==> src/rtl/mem_stage_seq.sv <==
// MEM-stage sequencer for the pipelined LC-3b datapath: runs the data-memory handshake,
// stalls the pipeline while an access is outstanding and chains the two accesses of LDI/STI.
module mem_stage_seq #(
  parameter int unsigned WIDTH = 16
) (
  input  logic             clk,
  input  logic             rst,
  input  logic             req_valid,
  input  logic             req_mem_read,
  input  logic             req_mem_write,
  input  logic             req_is_ldi,
  input  logic             req_is_sti,
  input  logic [1:0]       req_byte_enable,
  input  logic [WIDTH-1:0] req_address,
  input  logic [WIDTH-1:0] req_wdata,
  output logic             dmem_read,
  output logic             dmem_write,
  output logic [WIDTH-1:0] dmem_address,
  output logic [WIDTH-1:0] dmem_wdata,
  output logic [1:0]       dmem_byte_enable,
  input  logic             dmem_resp,
  input  logic [WIDTH-1:0] dmem_rdata,
  output logic             mem_stall,
  output logic             mem_done,
  output logic [WIDTH-1:0] mem_rdata
);

  typedef enum logic [1:0] {StIdle, StAcc1, StAcc2, StDone} state_e;
  typedef enum logic [1:0] {ClsRead, ClsWrite, ClsLdi, ClsSti} cls_e;

  state_e           state_q;
  cls_e             cls_q;
  cls_e             req_cls;
  logic [WIDTH-1:0] addr_q;
  logic [WIDTH-1:0] wdata_q;
  logic [1:0]       be_q;
  logic [WIDTH-1:0] ptr_q;
  logic [WIDTH-1:0] rdata_q;
  logic             req_is_mem;

  assign req_is_mem = req_valid & (req_mem_read | req_mem_write | req_is_ldi | req_is_sti);

  always_comb begin
    req_cls = ClsRead;
    if (req_is_sti)         req_cls = ClsSti;
    else if (req_is_ldi)    req_cls = ClsLdi;
    else if (req_mem_write) req_cls = ClsWrite;
  end

  always_ff @(posedge clk or posedge rst) begin
    if (rst) begin
      state_q <= StIdle;
      cls_q   <= ClsRead;
      addr_q  <= '0;
      wdata_q <= '0;
      be_q    <= '0;
      ptr_q   <= '0;
      rdata_q <= '0;
    end else begin
      unique case (state_q)
        StIdle: begin
          if (req_is_mem) begin
            cls_q   <= req_cls;
            addr_q  <= {req_address[WIDTH-1:1], 1'b0};
            wdata_q <= req_wdata;
            be_q    <= req_byte_enable;
            state_q <= StAcc1;
          end
        end
        StAcc1: begin
          if (dmem_resp) begin
            unique case (cls_q)
              ClsRead: begin
                rdata_q <= dmem_rdata;
                state_q <= StDone;
              end
              ClsWrite: state_q <= StDone;
              // LDI and STI: first access fetched the pointer
              default: begin
                ptr_q   <= {dmem_rdata[WIDTH-1:1], 1'b0};
                state_q <= StAcc2;
              end
            endcase
          end
        end
        StAcc2: begin
          if (dmem_resp) begin
            if (cls_q == ClsLdi) rdata_q <= dmem_rdata;
            state_q <= StDone;
          end
        end
        StDone: state_q <= StIdle;
        default: state_q <= StIdle;
      endcase
    end
  end

  // Outputs decode straight from state so an async reset drops the strobes at once.
  always_comb begin
    dmem_read        = 1'b0;
    dmem_write       = 1'b0;
    dmem_address     = '0;
    dmem_wdata       = '0;
    dmem_byte_enable = 2'b00;
    mem_stall        = 1'b0;
    mem_done         = 1'b0;
    unique case (state_q)
      StIdle: mem_stall = req_is_mem;
      StAcc1: begin
        mem_stall    = 1'b1;
        dmem_address = addr_q;
        if (cls_q == ClsWrite) begin
          dmem_write       = 1'b1;
          dmem_wdata       = wdata_q;
          dmem_byte_enable = be_q;
        end else begin
          dmem_read        = 1'b1;
          dmem_byte_enable = 2'b11;
        end
      end
      StAcc2: begin
        mem_stall        = 1'b1;
        dmem_address     = ptr_q;
        dmem_byte_enable = 2'b11;
        if (cls_q == ClsSti) begin
          dmem_write = 1'b1;
          dmem_wdata = wdata_q;
        end else begin
          dmem_read = 1'b1;
        end
      end
      StDone: mem_done = 1'b1;
      default: ;
    endcase
  end

  assign mem_rdata = rdata_q;

endmodule

==> config.mk <==
export PLATFORM = asap7
export DESIGN_NAME = mem_stage_seq
export DESIGN_NICKNAME = d
export VERILOG_FILES = /design/src/rtl/mem_stage_seq.sv
export SDC_FILE = /design/constraint.sdc
export NUM_CORES = 1
export LEC_CHECK = 0
export BUFFER_PORTS_ARGS = -buffer_cell BUFx2_ASAP7_75t_R
export CORE_UTILIZATION = 55
export CORNER = TC
export CTS_BUF_LIST = BUFx8_ASAP7_75t_R
export CTS_CLUSTER_DIAMETER = 20
export CTS_CLUSTER_SIZE = 24
export DETAILED_ROUTE_END_ITERATION = 12
export PLACE_DENSITY = 0.95
export REMOVE_ABC_BUFFERS = 1
export SLEW_MARGIN = 10
export SYNTH_ARGS = -nofsm -noshare
export SYNTH_HDL_FRONTEND = slang
export SYNTH_SLANG_ARGS = --single-unit
==> constraint.sdc <==
# times in ps, capacitances in fF
create_clock -name clk -period 260 [get_ports clk]
set_input_delay 0 -clock clk [delete_from_list [all_inputs] [get_ports clk]]
set_output_delay 0 -clock clk [all_outputs]
set_load 2 [all_outputs]
Word level (Yosys, flattened, before mapping)

Cells that the tools add are included.

Equal/unequal tests: 11
Bitwise logic cells: 5
Mux-type cells: 27
Reductions and logical operators: 9

Operators by type and width:

| kind                                                   | count |
|---|---|
| two-way mux 16 bit                                     | 6 |
| case mux 16 bit (2 select lines)                       | 3 |
| two-way mux 2 bit                                      | 6 |
| == test 2 bit (second input constant)                  | 4 |
| inequality test 2 bit (second input constant)          | 4 |
| case mux 2 bit (4 select lines)                        | 1 |
| two-way mux 1 bit                                      | 7 |
| case mux 1 bit (2 select lines)                        | 3 |
| AND reduction 3 bit                                    | 2 |
| AND reduction 5 bit                                    | 1 |
| == test 2 x 1 -> 1 bit (second input constant)         | 2 |
| logical NOT 2 bit                                      | 2 |
| case mux 2 bit (2 select lines)                        | 1 |
| OR reduction 2 bit                                     | 2 |
| OR 1 bit                                               | 3 |
| inequality test 2 x 1 -> 1 bit (second input constant) | 1 |
| AND reduction 2 bit                                    | 1 |
| nonzero test 2 bit                                     | 1 |
| bitwise AND 1 bit                                      | 1 |
| inverter 1 bit                                         | 1 |

Logic and storage cells: 59
Bits of input ports: 58
Register bits: 68
Output and inout bits: 54

Longest topological paths before layout

Gate-level depths: netlist (run 1).

Depth in word-level cells: 6
Mapped depth: 7

Worst setup path after synthesis (run 1)

No wires, ideal clock.

Path type: register to register
Start: register state_q[0]
End: register ptr_q[5]
Library setup time: 18.8 ps
Arrival time: 211.7 ps
Setup slack: 29.5 ps
Path buffers: 2
Cell stages (with the launch flop): 6
Clock period less this slack: 230.5 ps
Cells stage by stage: DFFASRHQNx1 -> BUFx4f -> OR4x1 -> BUFx3 -> NAND2x1 -> OA21x2

Word-level cells in the longest chain between the ends: 2

Ends and longest elaborated chain:

| what                          | line | RTL |
|---|---|---|
| from (decl)                   | 31   | `state_e state_q;` |
| from (signal assigned)        | 52   | `state_q <= StIdle;` |
| from (signal assigned)        | 67   | `state_q <= StAcc1;` |
| from (signal assigned)        | 75   | `state_q <= StDone;` |
| == test 2 x 1 -> 1 bit        | 60   | `unique case (state_q)` |
| AND reduction 3 bit (no line) | n/a  |  |
| to (signal assigned)          | 80   | `ptr_q <= {dmem_rdata[WIDTH-1:1], 1'b0};` |
| to (decl)                     | 37   | `logic [WIDTH-1:0] ptr_q;` |

Every way passes these cells.
A chain may end at the register's enable or synchronous reset.

Worst setup path in the final report (run 1)

Start: register state_q[1]
End: register ptr_q[2]

Same word-level chain as after synthesis.

==> impl_metrics.tcl, run 1 <==
set metrics [dict create \
    overflow 0 \
    syn-mean-instance-area_um2 0.163 \
    cp.required_ps 295 \
    pwr_density_cell_nw_per_um2 27600 \
    clkPwrFrac_pct 11.9 \
    final_area_um2 81.5 \
    ant_nets 0 \
    final-setup-viol-count 83 \
    vias_per_cell 6.95 \
    ioPinCount 112 \
    relSlewSlack_pct 52.1 \
    syn_area_um2 51.6 \
    root_buffer "BUFx8" \
    internal_power_mw 1.38 \
    syn_inst 317 \
    fillerInstances 295 \
    rows 35 \
    clk_latency_ps 53 \
    drt-initial-drc-count 144 \
    routedWlPerCell_um 2.37 \
    synth_seq_area_share_pct 50.0 \
    rsz0062_at_grt "yes" \
    cp.arrival_ps 319 \
    nets 692 \
    diodes 0 \
    seqPwrFrac_pct 29.8 \
    synth_flop_cell "DFFASRHQNx1" \
    syn_to_final_growth_pct 57.9 \
    crit_fanout 7 \
    async_flop_share_pct 100 \
    grt_pass1_vias 4516 \
    status "complete, but fails checks" \
    finalCritPeriodShare_pct 109 \
    grt_first_pass_wirelength_mm 2.22 \
    cts_buffers 9 \
    fin_hold_ws_ps -0.467 \
    first_pass_iters 4 \
    cts_buffer_depth 2 \
    die_area_um2 137 \
    core_um2 90.8 \
    hold_path.class "in -> async" \
    dp_hpwl_um 823 \
    worst_slack_ps -23.9 \
    drv_cap 0 \
    violations "negative hold slack, negative setup slack" \
    clkSlewWorstSetupHoldPaths_ps 17 \
    cts_tree "done" \
    die_w_um 11.7 \
    worst_pin_slew_ps 153 \
    finClkSkew_ps 3.61 \
    worst_setup_path_end_kind "flip-flop" \
    period_needed_ps 284 \
    peakVddDrop_uv 9170 \
    hold_violations 1 \
    synth.distinct_cells 29 \
    p_leak_nw 69.3 \
    crit_type "reg -> reg" \
    gp_congestion 0.539 \
    dpl-instance-area_um2 63.8 \
    fin_util_pct 89.7 \
    fmax_mhz 3520 \
    ys_warn_count 1 \
    grt_start_max_net_pins 69 \
    drcViolationCount 0 \
    multi_input_area_um2 23.9 \
    routed_wl_mm 1.68 \
    initial_core_util_pct 56.8 \
    fp.dieH_um 11.7 \
    htree_num_levels 3 \
    io_buffers 109 \
    drive_gt1_share_pct 62.6 \
    yosys_register_bits 68 \
    startpoint_type "flip-flop" \
    vias 4928 \
    maxSlewViolCount 0 \
    combPwrFrac_pct 58.4 \
    swShare_pct 38.9 \
    regArea_um2 25.8 \
    cts_sinks 68 \
    grt_usage_pct 12.9 \
    p_sw_mw 0.875 \
]
==> metrics by stage <==
step                      setup TNS [ps]  hold WS [ps]  std cells  power (mW)  worst slack [ps]
after CTS                           -280          1.25        690        1.99             -15.1
final                               -817        -0.467        709        2.25             -23.9
after global placement                 0          27.2        557        1.59              19.1
after global routing               -1057         0.843        709        2.30             -25.5
after floorplan                    -6492          10.7        359        1.32              -101
after detailed placement               0          27.3        557        1.61              14.7
==> per-layer routing <==
metal | vias up | wire (um) | global-route usage (%)
M7 | - | 0 | 0
M1 | 1667 | - | -
M5 | 0 | 101 | 4.84
M3 | 512 | 909 | 29.7
M2 | 2653 | 445 | 24.7
M6 | 0 | 0 | 0
M4 | 96 | 227 | 3.28
==> layout make-up <==
type                            count  share of cell area (%)
Sequential cell                    68                    31.6
Timing Repair Buffer              264                    28.8
Clock buffer                       10                    2.15
Clock inverter                      6                   0.573
Multi-Input combinational cell    199                    29.3
Tie cell                           69                    3.70
Tap cell                           70                    2.51
Inverter                           23                    1.34
==> synthesized netlist by cell type, types with 2 or more instances <==
master       instances  share of area (%)
DFFASRHQNx1         68                 50
NAND2x1             54                9.2
OA21x2              51                 10
INVx1               20                1.7
OAI22x1             16                4.5
AO222x2             15                5.1
AO22x1              15                3.8
NOR2x1              10                1.7
BUFx2                9                1.3
NOR2x2               9                2.5
AO21x1               8                1.4
BUFx3                7                1.2
BUFx6f               7                2.0
OR3x1                5               0.85
NAND2x2              4                1.1
AND2x2               2               0.34
AND3x1               2               0.34
AND3x2               2               0.40
INVx2                2               0.23
OR4x1                2               0.40
==> power by group through the flow <==
stage / logic (mW) / registers (mW) / clock network [mW]
4_1_cts: 1.09 / 0.647 / 0.261
6_report: 1.31 / 0.670 / 0.267
5_1_grt: 1.35 / 0.676 / 0.276
2_1_floorplan: 0.658 / 0.667 / 0
3_5_place_dp: 0.956 / 0.656 / 0
3_3_place_gp: 0.936 / 0.652 / 0
==> registers in the layout, summed over array words and instances (netlist names) <==
name	cells
ptr_q	15
addr_q	15
be_q	2
wdata_q	16
state_q	2
cls_q	2
mem_rdata	16
==> worst paths after layout <==
| path | cells past startpoint | from | endpoint | slack, ps |
|---|---|---|---|---|
| min | 5 | rst | addr_q[6] | -0.5 |
| max | 7 | state_q[1] | ptr_q[2] | -24 |
| max reg2reg | 7 | state_q[1] | ptr_q[2] | -24 |
| min reg2reg | 1 | mem_rdata[15] | mem_rdata[15] | 57 |
| max in group asynchronous | 5 | rst | wdata_q[8] | 200 |
| min in group clk | 4 | req_byte_enable[1] | be_q[1] | 3 |
==> worst max-delay path: stages (launching register included) <==
cell	delay, ps
DFFASRHQNx1	78
INVx3	15
BUFx6f	20
BUFx6f	16
OR4x1	53
BUFx6f	34
NAND2x2	17
OA21x2	24
==> cell usage in the layout, fill, tap and decap left out <==
master,count
TIEHIx1,68
NAND2x2,27
AND2x2,1
AND2x4,2
OR4x1,2
NOR2x2,13
INVx4,1
BUFx4f,2
NAND2x1,31
INVx5,1
BUFx3,43
DFFASRHQNx1,68
BUFx6f,32
OR3x1,5
OA21x2,51
INVx3,4
BUFx4,1
OA211x2,1
INVx2,5
AND3x1,1
BUFx16f,1
AND3x4,2
AO22x1,15
OAI21x1,1
OAI22x1,16
NOR2x1,6
BUFx8,10
AND3x2,1
INVx1,18
BUFx2,180
AO222x2,15
BUFx12f,4
AO21x2,2
TIELOx1,1
AO21x1,7
BUFx10,1
==> timing repair <==
item | 4_1_cts | 5_1_grt
setup buffers | 10 | 13
hold buffers | 106 | 0
resized for setup | 39 | 87
pin swaps | 4 | 27
gates cloned | 2 | 7
endpoints found under the hold margin | 136 | 0
endpoints found under the setup margin | 35 | 100
==> kinds of logic (layout without fill, tap and decap cells) <==
group                  after synthesis  count (layout)  synth area share (%)
AOI/OAI and AO/OA                  108             108                  25.5
DFF                                 68              68                  50.0
buffers and inverters               48             303                  7.23
and+or+nand+nor                     91              91                  17.1
other                                2              69                 0.170
No activity file was read; power rests on OpenSTA's default activity.
==> inputs of run 2 (changes only) <==
--- a/config.mk
+++ b/config.mk
@@ -12,7 +12,7 @@
 export CTS_CLUSTER_DIAMETER = 20
 export CTS_CLUSTER_SIZE = 24
 export DETAILED_ROUTE_END_ITERATION = 12
-export PLACE_DENSITY = 0.95
+export PLACE_DENSITY = 0.91
 export REMOVE_ABC_BUFFERS = 1
 export SLEW_MARGIN = 10
 export SYNTH_ARGS = -nofsm -noshare
==> constraint.sdc (replaced) <==
# times in ps, capacitances in fF
create_clock -name clk -period 260 [get_ports clk]
set_input_delay 13 -clock clk [delete_from_list [all_inputs] [get_ports clk]]
set_output_delay 13 -clock clk [all_outputs]
set_load 2 [all_outputs]
==> impl_metrics.tcl, run 2 (same netlist as run 1, synthesis figures left out) <==
set metrics [dict create \
    crit_fanout 6 \
    ant_nets 0 \
    relSlewSlack_pct 69.4 \
    clkSlewWorstSetupHoldPaths_ps 15 \
    drv_cap 0 \
    rsz0062_at_grt "yes" \
    cp.required_ps 247 \
    fin_hold_ws_ps 1.26 \
    grt_usage_pct 11.6 \
    die_area_um2 137 \
    ioPinCount 112 \
    overflow 0 \
    finClkSkew_ps 2.60 \
    drive_gt1_share_pct 59.7 \
    worst_setup_path_end_kind "primary output" \
    rows 35 \
    first_pass_iters 4 \
    status "complete, but fails checks" \
    gp_congestion 0.528 \
    cts_tree "done" \
    cp.arrival_ps 275 \
    mostFrequentLayoutCells "145 x BUFx2, 68 x DFFASRHQNx1, 68 x TIEHIx1" \
    vias_per_cell 6.79 \
    grt_start_max_net_pins 50 \
    diodes 0 \
    hold_violations 0 \
    m3_length_um 804 \
    vias 4546 \
    final-setup-viol-count 69 \
    dr_wl_m4_um 183 \
    cts_buffers 9 \
    fp.dieH_um 11.7 \
    fmax_mhz 3470 \
    routed_wl_mm 1.48 \
    p_leak_nw 66.5 \
    drcViolationCount 0 \
    hold_path.class "in -> reg" \
    wl_m2_um 410 \
    power_mw 2.18 \
    startpoint_type "flip-flop" \
    nets 653 \
    tns_ps -1247 \
    worst_slack_ps -27.9 \
    grt_pass1_vias 4122 \
    initial_core_util_pct 56.8 \
    root_buffer "BUFx8" \
    htree_num_levels 3 \
    pwr_density_cell_nw_per_um2 27800 \
    routedWlPerCell_um 2.21 \
    clk_latency_ps 52 \
    preCtsSetupSlack_ps 3.80 \
    fillerInstances 319 \
    core_um2 90.8 \
    die_w_um 11.7 \
    dp_hpwl_um 836 \
    grt_first_pass_wirelength_mm 2.03 \
    fin_util_pct 86.4 \
    crit_type "reg -> out" \
    drt-initial-drc-count 115 \
    cts_sinks 68 \
    cts_buffer_depth 2 \
    violations "negative setup slack" \
    period_needed_ps 288 \
    final_common_cell "BUFx2" \
    finalCritPeriodShare_pct 111 \
    worst_pin_slew_ps 98.0 \
    maxSlewViolCount 0 \
    io_buffers 109 \
    syn_to_final_growth_pct 52.1 \
    peakVddDrop_uv 9590 \
]
run 2: changes by cell type in the layout (fill, tap and decap cells not counted), moves of 2 or more:
| cell | delta |
|---|---|
| BUFx2 | -35 |
| BUFx3 | -4 |
| INVx1 | +3 |
| BUFx12f | +2 |
| BUFx6f | -2 |
| INVx3 | -2 |
| NAND2x1 | +2 |
| NOR2x1 | -2 |
| NOR2x2 | +2 |
run 2: metal layers:
| metal | GRT usage (%) | share of wire, % |
|---|---|---|
| M3 | 25.6 | 54 |
| M5 | 5.02 | 5.5 |
| M6 | 0 | 0 |
| M2 | 23.0 | 28 |
| M7 | 0 | 0 |
| M4 | 2.87 | 12 |
run 2: path summary, 6_finish.rpt:
check | depth (start not counted) | slack (ps) | start | end
setup / recovery | 6 | -28 | cls_q[1] | dmem_wdata[13]
hold / removal | 3 | 1 | dmem_resp | state_q[0]
setup reg to reg | 8 | -27 | state_q[1] | wdata_q[7]
hold reg to reg | 1 | 59 | mem_rdata[15] | mem_rdata[15]
max in group asynchronous | 5 | 160 | rst | wdata_q[15]
min in group asynchronous | 4 | 12 | rst | ptr_q[12]
run 2: final cells by class:
type	instances	area, um^2	area share, %
sequential	68	25.8	32.9
multi-input combinational	200	23.9	30.4
timing repair buffer	224	20.6	26.2
tie	69	3.02	3.85
tap	70	2.04	2.60
clock buffer	10	1.75	2.23
inverter	23	1.08	1.37
clock inverter	6	0.379	0.483
run 2: where the power goes:
group / switching, mW / leakage [nW] / internal, mW
sequential: 0.141 / 13.2 / 0.531
combinational: 0.577 / 50.6 / 0.679
clock: 0.117 / 2.75 / 0.137
run 2: metrics by stage:
step,cell area [um^2],std cells
2_1_floorplan,51.9,359
3_3_place_gp,64.1,558
3_5_place_dp,64.1,558
4_1_cts,73.4,645
5_1_grt,78.5,670
6_report,78.5,670
run 2: worst max-delay path, stage by stage (launching register included):
cell	delay [ps]
DFFASRHQNx1	72
INVx2	16
OR3x1	34
AO21x2	37
BUFx6f	30
NOR2x2	13
BUFx6f	18
run 2: timing repair:
item                                    in CTS  in global routing
setup buffers                               13                  6
hold endpoints to repair                    83                 13
endpoints found under the setup margin      41                 88
hold buffers                                58                 13
gates cloned                                 2                  6
resized for setup                           61                 55
pin swaps                                   10                 11
==> inputs of run 3 (changes only) <==
==> constraint.sdc (replaced) <==
# times in ps, capacitances in fF
create_clock -name clk -period 280 [get_ports clk]
set_input_delay 14 -clock clk [delete_from_list [all_inputs] [get_ports clk]]
set_output_delay 14 -clock clk [all_outputs]
set_load 2 [all_outputs]
==> impl_metrics.tcl, run 3 (same netlist as run 1, synthesis figures left out) <==
set metrics [dict create \
    grt_start_max_net_pins 40 \
    reg2reg_from "state_q[1]" \
    worst_setup_path_end_kind "primary output" \
    min-delay-start "req_address[9]" \
    vias 4187 \
    htree_num_levels 3 \
    drv_cap 0 \
    fin_util_pct 80.0 \
    hold_depth 3 \
    ioPinCount 112 \
    relSlewSlack_pct 60.0 \
    vias_per_cell 6.52 \
    worst_pin_slew_ps 128 \
    preCtsSetupSlack_ps 16.2 \
    grt_usage_pct 10.7 \
    diodes 0 \
    fillerInstances 418 \
    clk_latency_ps 52 \
    core_um2 90.8 \
    die_area_um2 137 \
    final_common_cell "BUFx2" \
    peakVddDrop_uv 7810 \
    cts_buffer_depth 2 \
    gp_congestion 0.533 \
    rsz0062_at_grt "yes" \
    ant_nets 0 \
    cp.required_ps 266 \
    rows 35 \
    dpl-instance-area_um2 63.3 \
    routedWlPerCell_um 1.88 \
    mostFrequentLayoutCells "144 x BUFx2, 68 x DFFASRHQNx1, 68 x TIEHIx1" \
    finalCritPeriodShare_pct 108 \
    cts_sinks 68 \
    pwr_density_cell_nw_per_um2 25300 \
    status "complete, but fails checks" \
    m3_length_um 616 \
    first_pass_iters 2 \
    critical_path.startpoint "state_q[1]" \
    overflow 0 \
    die_w_um 11.7 \
    final-setup-viol-count 17 \
    drive_gt1_share_pct 53.0 \
    hold_path.class "in -> reg" \
    wl_m2_um 388 \
    fin_hold_ws_ps 0.688 \
    routed_wl_mm 1.20 \
    syn_to_final_growth_pct 40.9 \
    crit_type "reg -> out" \
    initial_core_util_pct 56.8 \
    p_leak_nw 57.4 \
    cts_tree "done" \
    crit_fanout 8 \
    dp_hpwl_um 746 \
    worst_slack_ps -21.9 \
    clkSlewWorstSetupHoldPaths_ps 16 \
    r2r_cells 7 \
    finClkSkew_ps 2.40 \
    placed_cells 550 \
    nets 625 \
    drt-initial-drc-count 126 \
    cts_buffers 9 \
    period_needed_ps 302 \
    dr_wl_m4_um 127 \
    tns_ps -286 \
    final_area_um2 72.7 \
    drcViolationCount 0 \
    cp.arrival_ps 288 \
    power_mw 1.84 \
    fp.dieH_um 11.7 \
    grt_first_pass_wirelength_mm 1.87 \
    layout.cells.non_filler 642 \
    violations "negative setup slack" \
    io_buffers 109 \
    grt_pass1_vias 3971 \
    hold_violations 0 \
    root_buffer "BUFx8" \
    startpoint_type "flip-flop" \
    maxSlewViolCount 0 \
    fmax_mhz 3310 \
]
run 3: cell count changes in the layout (fill, tap and decap cells not counted), moves of 2 or more:
cell / delta
NAND2x1: +21
BUFx12f: -3
NOR2x1: +5
BUFx3: -7
NOR2x2: -5
BUFx4: -2
INVx4: +2
BUFx6f: -13
NAND2x2: -22
run 3: where the power goes:
group / switching [mW] / total, mW / internal [mW]
clock: 0.105 / 0.221 / 0.116
sequential: 0.107 / 0.599 / 0.493
combinational: 0.484 / 1.02 / 0.533
run 3: layer usage:
| layer | vias to the layer above | part of all wire [%] | GRT usage, % |
|---|---|---|---|
| M5 | 0 | 6.0 | 4.35 |
| M1 | 1533 | - | - |
| M6 | 0 | 0 | 0 |
| M4 | 73 | 11 | 2.96 |
| M3 | 334 | 51 | 22.4 |
| M7 | - | 0 | 0 |
| M2 | 2247 | 32 | 22.7 |
run 3: final cells by class:
class	count	area (um^2)	share of cell area (%)
Sequential cell	68	25.8	35.5
Tap cell	70	2.04	2.81
Clock inverter	7	0.423	0.582
Multi-Input combinational cell	199	22.1	30.4
Inverter	23	1.11	1.52
Timing Repair Buffer	197	16.7	22.9
Tie cell	69	3.02	4.15
Clock buffer	9	1.57	2.17
run 3: path summary, 6_finish.rpt:
path                                      end  slack [ps]
worst max register to register    wdata_q[12]          11
worst min register to register  mem_rdata[15]          59
worst min-delay path                addr_q[9]         0.7
min in group asynchronous          addr_q[10]           3
max in group asynchronous        mem_rdata[4]         174
worst max-delay path            dmem_wdata[0]         -22
run 3: repair_timing:
item,in CTS,in global routing
resized for setup,29,9
endpoints found under the hold margin,93,3
hold buffers,50,3
setup endpoints to repair,35,40
pin swaps,2,3
setup buffers,14,8
cloned,1,0
run 3: worst max-delay path: stages, from the launching register on:
cell and delay [ps]:
DFFASRHQNx1 64, BUFx3 27, INVx4 8, OR3x1 34, AO21x2 35, BUFx6f 28
NOR2x1 14, BUFx3 20
